## src/rtl/wb_stream_initiator_pkg.sv

```systemverilog
// rtl/wb_stream_initiator_pkg.sv - shared encodings for the byte-stream Wishbone initiator
package wb_stream_initiator_pkg;

    typedef enum logic [2:0] {
        ST_CMD    = 3'd0,
        ST_ADDR   = 3'd1,
        ST_DATA   = 3'd2,
        ST_BUS    = 3'd3,
        ST_STATUS = 3'd4,
        ST_RDATA  = 3'd5
    } state_e;

    localparam logic [7:0] STS_ACK     = 8'h00;
    localparam logic [7:0] STS_ERR     = 8'h01;
    localparam logic [7:0] STS_RTY     = 8'h02;
    localparam logic [7:0] STS_TIMEOUT = 8'h03;
    localparam logic [7:0] STS_BADCMD  = 8'h04;

    localparam int CMD_WE_BIT   = 7;
    localparam int CMD_RSV_MSB  = 6;
    localparam int CMD_RSV_LSB  = 4;
    localparam int CMD_SEL_MSB  = 3;
    localparam int CMD_SEL_LSB  = 0;

    function automatic logic cmd_is_bad(input logic [7:0] cmd);
        return |cmd[CMD_RSV_MSB:CMD_RSV_LSB];
    endfunction

endpackage

```

## src/rtl/wb_stream_initiator.sv

```systemverilog
// rtl/wb_stream_initiator.sv - byte-stream command frames to single-beat Wishbone classic cycles
module wb_stream_initiator
    import wb_stream_initiator_pkg::*;
#(
    parameter int unsigned TIMEOUT_CYCLES = 255
) (
    input  logic        clk_i,
    input  logic        rst_ni,
    input  logic [7:0]  rx_data_i,
    input  logic        rx_valid_i,
    output logic        rx_ready_o,
    output logic [7:0]  tx_data_o,
    output logic        tx_valid_o,
    input  logic        tx_ready_i,
    output logic [31:0] adr_o,
    output logic [31:0] dat_o,
    input  logic [31:0] dat_i,
    output logic [3:0]  sel_o,
    output logic        we_o,
    output logic        stb_o,
    output logic        cyc_o,
    input  logic        ack_i,
    input  logic        err_i,
    input  logic        rty_i,
    output logic        busy_o
);

    localparam logic [15:0] TMO_LAST = 16'(TIMEOUT_CYCLES - 1);

    state_e      state_q, state_d;
    logic [1:0]  cnt_q, cnt_d;
    logic        we_q, we_d;
    logic [3:0]  sel_q, sel_d;
    logic [31:0] adr_q, adr_d;
    logic [31:0] dat_q, dat_d;
    logic [31:0] rdata_q, rdata_d;
    logic [7:0]  status_q, status_d;
    logic [15:0] tmo_q, tmo_d;
    logic        cyc_q, cyc_d;

    always_ff @(posedge clk_i or negedge rst_ni) begin
        if (!rst_ni) begin
            state_q  <= ST_CMD;
            cnt_q    <= '0;
            we_q     <= 1'b0;
            sel_q    <= '0;
            adr_q    <= '0;
            dat_q    <= '0;
            rdata_q  <= '0;
            status_q <= '0;
            tmo_q    <= '0;
            cyc_q    <= 1'b0;
        end else begin
            state_q  <= state_d;
            cnt_q    <= cnt_d;
            we_q     <= we_d;
            sel_q    <= sel_d;
            adr_q    <= adr_d;
            dat_q    <= dat_d;
            rdata_q  <= rdata_d;
            status_q <= status_d;
            tmo_q    <= tmo_d;
            cyc_q    <= cyc_d;
        end
    end

    always_comb begin
        state_d  = state_q;
        cnt_d    = cnt_q;
        we_d     = we_q;
        sel_d    = sel_q;
        adr_d    = adr_q;
        dat_d    = dat_q;
        rdata_d  = rdata_q;
        status_d = status_q;
        tmo_d    = tmo_q;
        cyc_d    = cyc_q;
        case (state_q)
            ST_CMD: begin
                if (rx_valid_i) begin
                    if (cmd_is_bad(rx_data_i)) begin
                        status_d = STS_BADCMD;
                        state_d  = ST_STATUS;
                    end else begin
                        we_d    = rx_data_i[CMD_WE_BIT];
                        sel_d   = rx_data_i[CMD_SEL_MSB:CMD_SEL_LSB];
                        cnt_d   = '0;
                        state_d = ST_ADDR;
                    end
                end
            end
            ST_ADDR: begin
                if (rx_valid_i) begin
                    adr_d[{cnt_q, 3'b000} +: 8] = rx_data_i;
                    cnt_d = cnt_q + 2'd1;
                    if (cnt_q == 2'd3) begin
                        if (we_q) begin
                            state_d = ST_DATA;
                        end else begin
                            state_d = ST_BUS;
                            cyc_d   = 1'b1;
                            tmo_d   = '0;
                        end
                    end
                end
            end
            ST_DATA: begin
                if (rx_valid_i) begin
                    dat_d[{cnt_q, 3'b000} +: 8] = rx_data_i;
                    cnt_d = cnt_q + 2'd1;
                    if (cnt_q == 2'd3) begin
                        state_d = ST_BUS;
                        cyc_d   = 1'b1;
                        tmo_d   = '0;
                    end
                end
            end
            ST_BUS: begin
                tmo_d = tmo_q + 16'd1;
                cnt_d = '0;
                // A termination in the expiry cycle still beats the timeout.
                if (err_i || rty_i || ack_i) begin
                    cyc_d   = 1'b0;
                    state_d = ST_STATUS;
                    if (err_i) begin
                        status_d = STS_ERR;
                    end else if (rty_i) begin
                        status_d = STS_RTY;
                    end else begin
                        status_d = STS_ACK;
                        if (!we_q) rdata_d = dat_i;
                    end
                end else if (tmo_q == TMO_LAST) begin
                    cyc_d    = 1'b0;
                    status_d = STS_TIMEOUT;
                    state_d  = ST_STATUS;
                end
            end
            ST_STATUS: begin
                if (tx_ready_i) begin
                    cnt_d   = '0;
                    state_d = (status_q == STS_ACK && !we_q) ? ST_RDATA : ST_CMD;
                end
            end
            ST_RDATA: begin
                if (tx_ready_i) begin
                    cnt_d = cnt_q + 2'd1;
                    if (cnt_q == 2'd3) state_d = ST_CMD;
                end
            end
            default: begin
                state_d = ST_CMD;
                cyc_d   = 1'b0;
            end
        endcase
    end

    always_comb begin
        tx_data_o = 8'h00;
        if (state_q == ST_STATUS) begin
            tx_data_o = status_q;
        end else if (state_q == ST_RDATA) begin
            tx_data_o = rdata_q[{cnt_q, 3'b000} +: 8];
        end
    end

    assign rx_ready_o = (state_q == ST_CMD) || (state_q == ST_ADDR) || (state_q == ST_DATA);
    assign tx_valid_o = (state_q == ST_STATUS) || (state_q == ST_RDATA);
    assign busy_o     = (state_q != ST_CMD);
    assign cyc_o      = cyc_q;
    assign stb_o      = cyc_q;
    assign adr_o      = adr_q;
    assign dat_o      = dat_q;
    assign sel_o      = sel_q;
    assign we_o       = we_q;

endmodule

```

## config.mk

```make
export PLATFORM = ihp-sg13g2
export DESIGN_NAME = wb_stream_initiator
export DESIGN_NICKNAME = d
export VERILOG_FILES = /design/src/rtl/wb_stream_initiator_pkg.sv /design/src/rtl/wb_stream_initiator.sv
export SDC_FILE = /design/constraint.sdc
export NUM_CORES = 1
export LEC_CHECK = 0
export BUFFER_PORTS_ARGS = -buffer_cell sg13g2_buf_1
export CORE_ASPECT_RATIO = 1.75
export CORE_MARGIN = 22
export CORE_UTILIZATION = 55
export DETAILED_ROUTE_END_ITERATION = 8
export PLACE_DENSITY = 0.94
export RECOVER_POWER = 50
export SYNTH_ARGS = -nofsm -noshare
export SYNTH_HDL_FRONTEND = slang
export SYNTH_SLANG_ARGS = --single-unit
```

## constraint.sdc

```tcl
create_clock -name clk_i -period 1.28 [get_ports clk_i]
set_input_delay 0.192 -clock clk_i [delete_from_list [all_inputs] [get_ports clk_i]]
set_output_delay 0.192 -clock clk_i [all_outputs]
set_load 0.05 [all_outputs]
```

==> metrics.txt, run 1 <==
reg-to-reg startpoint=state_q[1]; Max FO, Critical Path=7; Core Region=0.01881 mm2; Starting Density=0.5554; post-synthesis cell type count=31; Final #Nets=773; Metal4 Routed Length=2581 um; Via-to-Cell Ratio=6.821; Critical Path RT=1090 ps; diodes inserted=0; VDD IR max=11200 uV; Power Dens Cells=1166 mW/mm2; Final GP Congestion=0.5551; post-route DRC violation count=0; io pins=129; register area share after synthesis=0.5908; first-pass GRT wire length=37460 um; area grow syn2layout=35.01%; die footprint=0.03354 mm2; crit path launch type=flop; Worst Hold Path Cells=2; All-Layer GR Usage=0.1036; highest-count cells in the layout ignoring fill and taps=buf_1, dfrbpq_1, mux2_1; FF-to-FF End=rdata_q[29]; crit path DAT=1270 ps; WL Metal2=15710 um; multi-input logic area=0.003915 mm2; fillcell total=655; Final Hold Fails=0; Hold Path Class=in -> reg; crit share post-route=1.142; CTS buffer count=49; most common cell after layout, fill and taps aside=buf_1; Setup TNS Final=-3814 ps; worst hold start=dat_i[2]; post-layout min period=1461 ps; vias in the first global route=4594; Max-cap violations=0; CTS sink count=126; CTS tree=done; Syn Nets=507; DR WL/cell=39.02 um; R2R Setup Slk=-140 ps; # Taps=0; H-tree depth=5; cells after synthesis=460; share of layout cells above drive strength 1=0.1708; ys flop type=dfrbpq_1; max-fanout violation count=1; slew margin rel.=0.8680; syn_area_per_cell=22.71 um2; hpwl dp=17670 um; drt pass-1 iters=4; clock-pin transition on the worst setup and hold timing paths=30 ps; Max Freq=684.3 MHz; register area=0.006183 mm2; grt ovf=0; Die Y=226.3 um; clock skew=28.74 ps; outcome=finished with violations; RSZ-0062 raised after global routing=yes; Syn. warnings=1; Metal3 routed WL=10030 um; final worst slack=-181.3 ps; CTS root buf=buf_8; # setup viols final=49; count of input and output buffers=128; DRT antenna net count=0; synthesis-stage register bit count=126; leakage=440.5 nW; worst-margin pin slew=331.0 ps; failing checks=max-fanout violations, negative setup slack; element type at the critical path end=output port; total power=16.44 mW; initial antenna violation count=0; Util after Layout=0.7498; CP Class=reg -> out; via count=4952; number of core rows=48; Layout Cells excl Fill=726; Final Routed Wirelength=28330 um; pin count of the biggest net entering global routing=17; Worst-Skew Late Latency=380 ps; DRT iter0 DRCs=379; Reg2Reg Depth=5; cell total after placement=630; die width=148.2 um; Slew Viols, Final=0; clock buffer depth=3; Hold EP=rdata_q[2]; Crit. Startpoint=cnt_q[0]; Mapped Area=0.01045 mm2
cell type report:
type                            count  share of cell area
Sequential cell                   126              0.4384
Multi-Input combinational cell    288              0.2776
Timing Repair Buffer              256              0.1746
Clock buffer                       49              0.1066
Inverter                            5            0.002058
Clock inverter                      2           0.0007718
cells by family (layout without fill, tap and decap cells):
| logic type | Yosys count | after routing | synth area share |
|---|---|---|---|
| AOI/OAI and AO/OA | 52 | 52 | 0.04828 |
| buffers and inverters | 46 | 312 | 0.04255 |
| DFF | 126 | 126 | 0.5908 |
| muxes | 114 | 114 | 0.2133 |
| and+or+nand+nor | 122 | 122 | 0.1051 |
registers in the layout, summed over array words and instances, names as in the netlist:
name,flops
adr_o,32
cnt_q,2
cyc_o,1
dat_o,32
rdata_q,32
sel_o,4
state_q,3
status_q,3
tmo_q,16
we_o,1
power breakdown:
group | internal, mW | switching [mW] | total [mW]
logic | 1.56 | 2.59 | 4.15
clock network | 3.70 | 1.56 | 5.26
registers | 6.59 | 0.444 | 7.03
synth_stat cells (2+ instances only):
cell type / instances / area [um2]
a21o_1: 6 / 76.20
a21oi_1: 20 / 181.4
and2_1: 4 / 36.29
buf_1: 19 / 137.9
buf_2: 14 / 127.0
buf_4: 4 / 58.06
buf_8: 4 / 94.35
dfrbpq_1: 126 / 6173
inv_1: 5 / 27.22
mux2_1: 106 / 1923
mux4_1: 8 / 304.8
nand2_1: 28 / 203.2
nand2b_1: 6 / 54.43
nand3_1: 9 / 81.65
nand3b_1: 4 / 50.80
nand4_1: 4 / 43.55
nor2_1: 27 / 196.0
nor2b_1: 15 / 136.1
nor3_1: 8 / 72.58
nor4_1: 8 / 87.09
nor4_2: 2 / 43.55
o21ai_1: 24 / 217.7
metal layers:
layer / share of wire / global-route usage
Metal4: 0.091 / 0.003707
Metal5: 0 / 0
Metal2: 0.55 / 0.2998
Metal3: 0.35 / 0.1313
what timing repair did:
action / in CTS / in global routing
hold buffers: 3 / 24
endpoints found under the hold margin: 3 / 24
gates resized for setup: 34 / 22
setup buffers: 10 / 8
setup endpoints to repair: 13 / 25
pin swaps: 4 / 8
worst max-delay path, stage by stage (launching register included):
cell	delay [ps]
dfrbpq_2	190
buf_8	90
buf_2	100
mux4_1	250
a21oi_2	110
nor2_2	70
buf_8	100
how the worst max path moves through the flow:
stage                    to
2_1_floorplan  tx_data_o[3]
3_3_place_gp          cyc_o
3_5_place_dp     state_q[0]
4_1_cts        tx_data_o[5]
5_1_grt        tx_data_o[0]
6_report       tx_data_o[0]
stage by stage:
step           setup slack, ps  cell area, um2  hold WS (ps)
3_3_place_gp             76.82           11900         303.3
2_1_floorplan           -113.4           10450         285.5
6_report                -181.3           14110         37.07
4_1_cts                 -127.1           13710         1.900
5_1_grt                 -221.5           14110        -16.54
3_5_place_dp             34.33           11910         309.2
No activity file was read; power rests on OpenSTA's default activity.
==> run 2: changes to the inputs <==
--- a/config.mk
+++ b/config.mk
@@ -5,7 +5,7 @@
 export SDC_FILE = /design/constraint.sdc
 export NUM_CORES = 1
 export LEC_CHECK = 0
-export BUFFER_PORTS_ARGS = -buffer_cell sg13g2_buf_1
+export BUFFER_PORTS_ARGS = -buffer_cell sg13g2_buf_2
 export CORE_ASPECT_RATIO = 1.75
 export CORE_MARGIN = 22
 export CORE_UTILIZATION = 55
==> constraint.sdc (replaced) <==
create_clock -name clk_i -period 1.5 [get_ports clk_i]
set_input_delay 0.225 -clock clk_i [delete_from_list [all_inputs] [get_ports clk_i]]
set_output_delay 0.225 -clock clk_i [all_outputs]
set_load 0.05 [all_outputs]
==> metrics.txt, run 2 (synthesis results as in run 1) <==
outcome=finished with violations (unchanged); failing checks=max-fanout violations (was max-fanout violations, negative setup slack); R2R Setup Slk=90 ps (was -140 ps); io pins=129 (unchanged); Reg2Reg Depth=6 (was 5); number of core rows=48 (unchanged); Final GP Congestion=0.5616 (was 0.5551); hpwl dp=16860 um (was 17670 um); max-fanout violation count=1 (unchanged); via count=4396 (was 4952); Final Routed Wirelength=23250 um (was 28330 um); Final #Nets=718 (was 773); element type at the critical path end=output port (unchanged); Max FO, Critical Path=7 (unchanged); crit share post-route=0.9695; CTS sink count=126 (unchanged); Sw Ratio=0.2656 (was 0.2790); most common cell after layout, fill and taps aside=dfrbpq_1 (was buf_1); Max Freq=687.6 MHz; clock buffer depth=3 (unchanged); clock network power share=0.327 (was 0.320); highest-count cells in the layout ignoring fill and taps=dfrbpq_1, mux2_1, buf_1 (was buf_1, dfrbpq_1, mux2_1); die footprint=0.03354 mm2 (unchanged); CTS tree=done (unchanged); crit path DAT=1230 ps (was 1270 ps); CP Class=reg -> out (unchanged); post-route DRC violation count=0 (unchanged); first-pass GRT wire length=34110 um (was 37460 um); share of layout cells above drive strength 1=0.2489 (was 0.1708); vias in the first global route=4436 (was 4594); DRT antenna net count=0 (unchanged); Core Region=0.01881 mm2 (unchanged); Die Y=226.3 um (unchanged); DR WL/cell=34.65 um (was 39.02 um); # setup viols final=0 (was 49); post-route cell area=0.01338 mm2 (was 0.01411 mm2); Hold Path Class=in -> reg (unchanged); CTS root buf=buf_8 (unchanged); Sequential Power Share=0.447 (was 0.428); area grow syn2layout=28.12% (was 35.01%); DRT iter0 DRCs=178 (was 379); Critical Path RT=1270 ps (was 1090 ps); Util after Layout=0.7115 (was 0.7498); Sw Pwr=3.580 mW (was 4.588 mW); clock skew=6.505 ps (was 28.74 ps); Final Hold Fails=0 (unchanged); Power Dens Cells=1007 mW/mm2 (was 1166 mW/mm2); internal power=9.897 mW (was 11.86 mW); Crit. Startpoint=state_q[2] (was cnt_q[0]); VDD IR max=8157 uV (was 11200 uV); crit path launch type=flop (unchanged); combinational share of power=0.226 (was 0.252); drt pass-1 iters=4 (unchanged); DP Area=0.01170 mm2 (was 0.01191 mm2); # Taps=0 (unchanged); H-tree depth=5 (unchanged); Slew Viols, Final=0 (unchanged); total power=13.48 mW (was 16.44 mW); clock-pin transition on the worst setup and hold timing paths=30 ps (about the same); post-layout min period=1454 ps; diodes inserted=0 (unchanged); Worst Hold Path Cells=2 (unchanged); worst hold start=dat_i[14] (was dat_i[2]); die width=148.2 um (unchanged); FF-to-FF End=tmo_q[7] (was rdata_q[29]); initial antenna violation count=0 (unchanged); Via-to-Cell Ratio=6.551 (was 6.821); reg-to-reg startpoint=tmo_q[1] (was state_q[1]); Worst-Skew Late Latency=360 ps (was 380 ps); Hold EP=rdata_q[14] (was rdata_q[2]); All-Layer GR Usage=0.09365 (was 0.1036); Setup TNS Final=0 ps (was -3814 ps); hold_buf cts=0 (was 3); slew margin rel.=0.8409 (was 0.8680); count of input and output buffers=128 (unchanged); leakage=464.3 nW (was 440.5 nW); pin count of the biggest net entering global routing=17 (unchanged); grt ovf=0 (unchanged); Max-cap violations=0 (unchanged); Starting Density=0.5554 (unchanged); Hold WS=49.64 ps (was 37.07 ps); CTS buffer count=49 (unchanged); worst-margin pin slew=399.0 ps (was 331.0 ps)
-- run 2: per-layer routing --
metal   track usage  wire length (um)  share of wire  vias up
Metal1            -                 -              -     2151
Metal2       0.2651             13240           0.57     2091
Metal5            0                 0              0        -
Metal3       0.1227              8871           0.38      154
Metal4     0.004256              1140          0.049        0
-- run 2: worst max-delay path by stage --
stage          cells past startpoint      endpoint
2_1_floorplan                      6  tx_data_o[3]
3_3_place_gp                       5     tmo_q[15]
3_5_place_dp                       5     tmo_q[15]
4_1_cts                            4    rx_ready_o
5_1_grt                            7  tx_data_o[4]
6_report                           7  tx_data_o[4]
-- run 2: cell type report --
cell class	instances	area [um2]
Timing Repair Buffer	201	1785
Sequential cell	126	6178
Multi-Input combinational cell	288	3879
Clock inverter	2	10.89
Inverter	5	27.22
Clock buffer	49	1504
Fill cell	758	5427
-- run 2: critical path: stages, from the launching register on --
cell and delay (ps):
dfrbpq_2 210, buf_4 120, nand2b_1 110, inv_1 70, nand2_2 70, buf_4 100, nor2b_2 70, buf_8 100
-- run 2: what timing repair did --
item | in CTS | in global routing
setup buffers | 1 | 7
resized for setup | 14 | 23
endpoints found under the setup margin | 8 | 11
-- run 2: power groups by stage --
stage | Combinational [mW] | Sequential, mW | Clock [mW]
floorplan | 1.31 | 6.76 | 0
global placement | 2.86 | 6.00 | 0
detailed placement | 2.94 | 6.05 | 0
CTS | 3.00 | 6.03 | 4.42
global route | 3.24 | 6.10 | 4.59
finish | 3.05 | 6.03 | 4.40
-- run 2: metrics by stage --
stage	instances	setup WS, ps
finish	671	45.70
global route	671	-26.24
CTS	664	3.184
detailed placement	612	133.5
global placement	612	214.5
floorplan	460	73.63
==> run 3: changes to the inputs <==
--- a/config.mk
+++ b/config.mk
@@ -8,9 +8,9 @@
 export BUFFER_PORTS_ARGS = -buffer_cell sg13g2_buf_2
 export CORE_ASPECT_RATIO = 1.75
 export CORE_MARGIN = 22
-export CORE_UTILIZATION = 55
+export CORE_UTILIZATION = 39
 export DETAILED_ROUTE_END_ITERATION = 8
-export PLACE_DENSITY = 0.94
+export PLACE_DENSITY = 0.73
 export RECOVER_POWER = 50
 export SYNTH_ARGS = -nofsm -noshare
 export SYNTH_HDL_FRONTEND = slang
==> metrics.txt, run 3 (synthesis results as in run 1) <==
outcome=finished with violations (unchanged); failing checks=max-fanout violations (unchanged); biggest cell delay along the critical path=200 ps (was 210 ps); DR WL/cell=33.72 um (was 34.65 um); count of input and output buffers=128 (unchanged); area grow syn2layout=28.05% (was 28.12%); CTS tree=done (unchanged); Metal2 usage=0.1800 (was 0.2651); DP Area=0.01174 mm2 (was 0.01170 mm2); internal power=9.905 mW (was 9.897 mW); Layout Cells excl Fill=670 (was 671); cell total after placement=616 (was 612); Starting Density=0.3931 (was 0.5554); post-layout min period=1429 ps (was 1454 ps); Final Hold Fails=0 (unchanged); pin count of the biggest net entering global routing=17 (unchanged); first-pass GRT wire length=33850 um (was 34110 um); crit path DAT=1200 ps (was 1230 ps); CTS sink count=126 (unchanged); initial antenna violation count=0 (unchanged); crit share post-route=0.9525 (was 0.9695); Power Dens Cells=1008 mW/mm2 (was 1007 mW/mm2); post-route DRC violation count=0 (unchanged); DRT iter0 DRCs=222 (was 178); Hold WS=54.37 ps (was 49.64 ps); Sequential Power Share=0.447 (about the same); diodes inserted=0 (unchanged); clock buffer depth=3 (unchanged); Metal3 Usage GRT=0.1036 (was 0.1227); io pins=129 (unchanged); Die Y=260.5 um (was 226.3 um); slew margin rel.=0.8760 (was 0.8409); Crit-path slowest cell=dfrbpq_2 (unchanged); hpwl dp=17290 um (was 16860 um); die width=167.7 um (was 148.2 um); combinational share of power=0.224 (was 0.226); hold_buf cts=0 (unchanged); grt ovf=0 (unchanged); Hold Path Class=in -> reg (unchanged); worst-margin pin slew=310.8 ps (was 399.0 ps); Max FO, Critical Path=8 (was 7); Final Routed Wirelength=22590 um (was 23250 um); Max Freq=699.9 MHz (was 687.6 MHz); Metal4 GRT Util=0.002460 (was 0.004256); Sw Ratio=0.2652 (was 0.2656); drt pass-1 iters=4 (unchanged); gr busiest metal=Metal2 (unchanged); clock skew=6.354 ps (was 6.505 ps); multi-input logic area=0.003870 mm2 (was 0.003879 mm2); Slew Viols, Final=0 (unchanged); # Taps=0 (unchanged); highest-count cells in the layout ignoring fill and taps=dfrbpq_1, mux2_1, buf_1 (unchanged); crit path launch type=flop (unchanged); fillcell total=1417 (was 758); RSZ-0062 raised after global routing=no; All-Layer GR Usage=0.06930 (was 0.09365); # setup viols final=0 (unchanged); H-tree depth=5 (unchanged); die footprint=0.04369 mm2 (was 0.03354 mm2); Worst-Skew Late Latency=360 ps (about the same); WP buf/inv=3 (was 4); Critical Path RT=1270 ps (about the same); post-route cell area=0.01338 mm2 (about the same); Final GP Congestion=0.5630 (was 0.5616); vias in the first global route=4516 (was 4436); Max-cap violations=0 (unchanged); CTS root buf=buf_8 (unchanged); clock network power share=0.329 (was 0.327); number of core rows=57 (was 48); Final #Nets=717 (was 718); Core Region=0.02658 mm2 (was 0.01881 mm2); CP Class=reg -> out (unchanged); most common cell after layout, fill and taps aside=dfrbpq_1 (unchanged); DRT antenna net count=0 (unchanged); leakage=937.4 nW (was 464.3 nW); total power=13.48 mW (about the same); CTS buffer count=49 (unchanged); clock-pin transition on the worst setup and hold timing paths=20 ps (was 30 ps); Via-to-Cell Ratio=6.404 (was 6.551); delay-heaviest family, CP=buffers and inverters (unchanged); register area=0.006176 mm2 (was 0.006178 mm2); share of layout cells above drive strength 1=0.2448 (was 0.2489); Sw Pwr=3.576 mW (was 3.580 mW); max-fanout violation count=1 (unchanged); Util after Layout=0.5033 (was 0.7115); via count=4291 (was 4396); critical path cell sequence=buf_8 > buf_2 > mux4_1 > nor2b_1 > buf_4 (was buf_4 > nand2b_1 > inv_1 > nand2_2 > buf_4 > nor2b_2 > buf_8); VDD IR max=21570 uV (was 8157 uV); element type at the critical path end=output port (unchanged)
run 3: cell type report:
| class | count | area share |
|---|---|---|
| timing repair buffer | 200 | 0.1337 |
| clock inverter | 2 | 0.0008138 |
| inverter | 5 | 0.002034 |
| multi-input combinational | 288 | 0.2893 |
| clock buffer | 49 | 0.1124 |
| sequential | 126 | 0.4617 |
run 3: power groups by stage:
stage	Combinational (mW)	Sequential (mW)	Clock (mW)
CTS	3.03	6.04	4.47
finish	3.02	6.03	4.44
global placement	2.88	6.02	0
floorplan	1.31	6.76	0
detailed placement	2.95	6.06	0
global route	3.20	6.10	4.64
run 3: final timing paths:
check | from | endpoint | slack, ps | cells past startpoint
max in group asynchronous | rst_ni | adr_o[17] | 630 | 4
worst min register to register | adr_o[3] | adr_o[3] | 310 | 1
worst max-delay path | cnt_q[0] | tx_data_o[3] | 70 | 5
worst max register to register | tmo_q[5] | tmo_q[13] | 170 | 6
min in group asynchronous | rst_ni | rdata_q[9] | 230 | 1
worst min-delay path | dat_i[6] | rdata_q[6] | 50 | 2
run 3: through the flow:
step | worst slack (ps) | setup TNS, ps
after floorplan | 73.63 | 0
after global placement | 165.0 | 0
after detailed placement | 98.20 | 0
after CTS | -0.3839 | -0.3839
after global routing | 1.102 | 0
final | 71.20 | 0
run 3: repair_timing:
item / 4_1_cts / 5_1_grt
endpoints found under the setup margin: 8 / 10
setup buffers: 0 / 3
resized for setup: 23 / 13
pin swaps: 0 / 2
run 3: layer usage:
metal,wire (um),vias up
Metal1,-,2159
Metal2,12390,2006
Metal3,9515,126
Metal4,688,0
Metal5,0,-
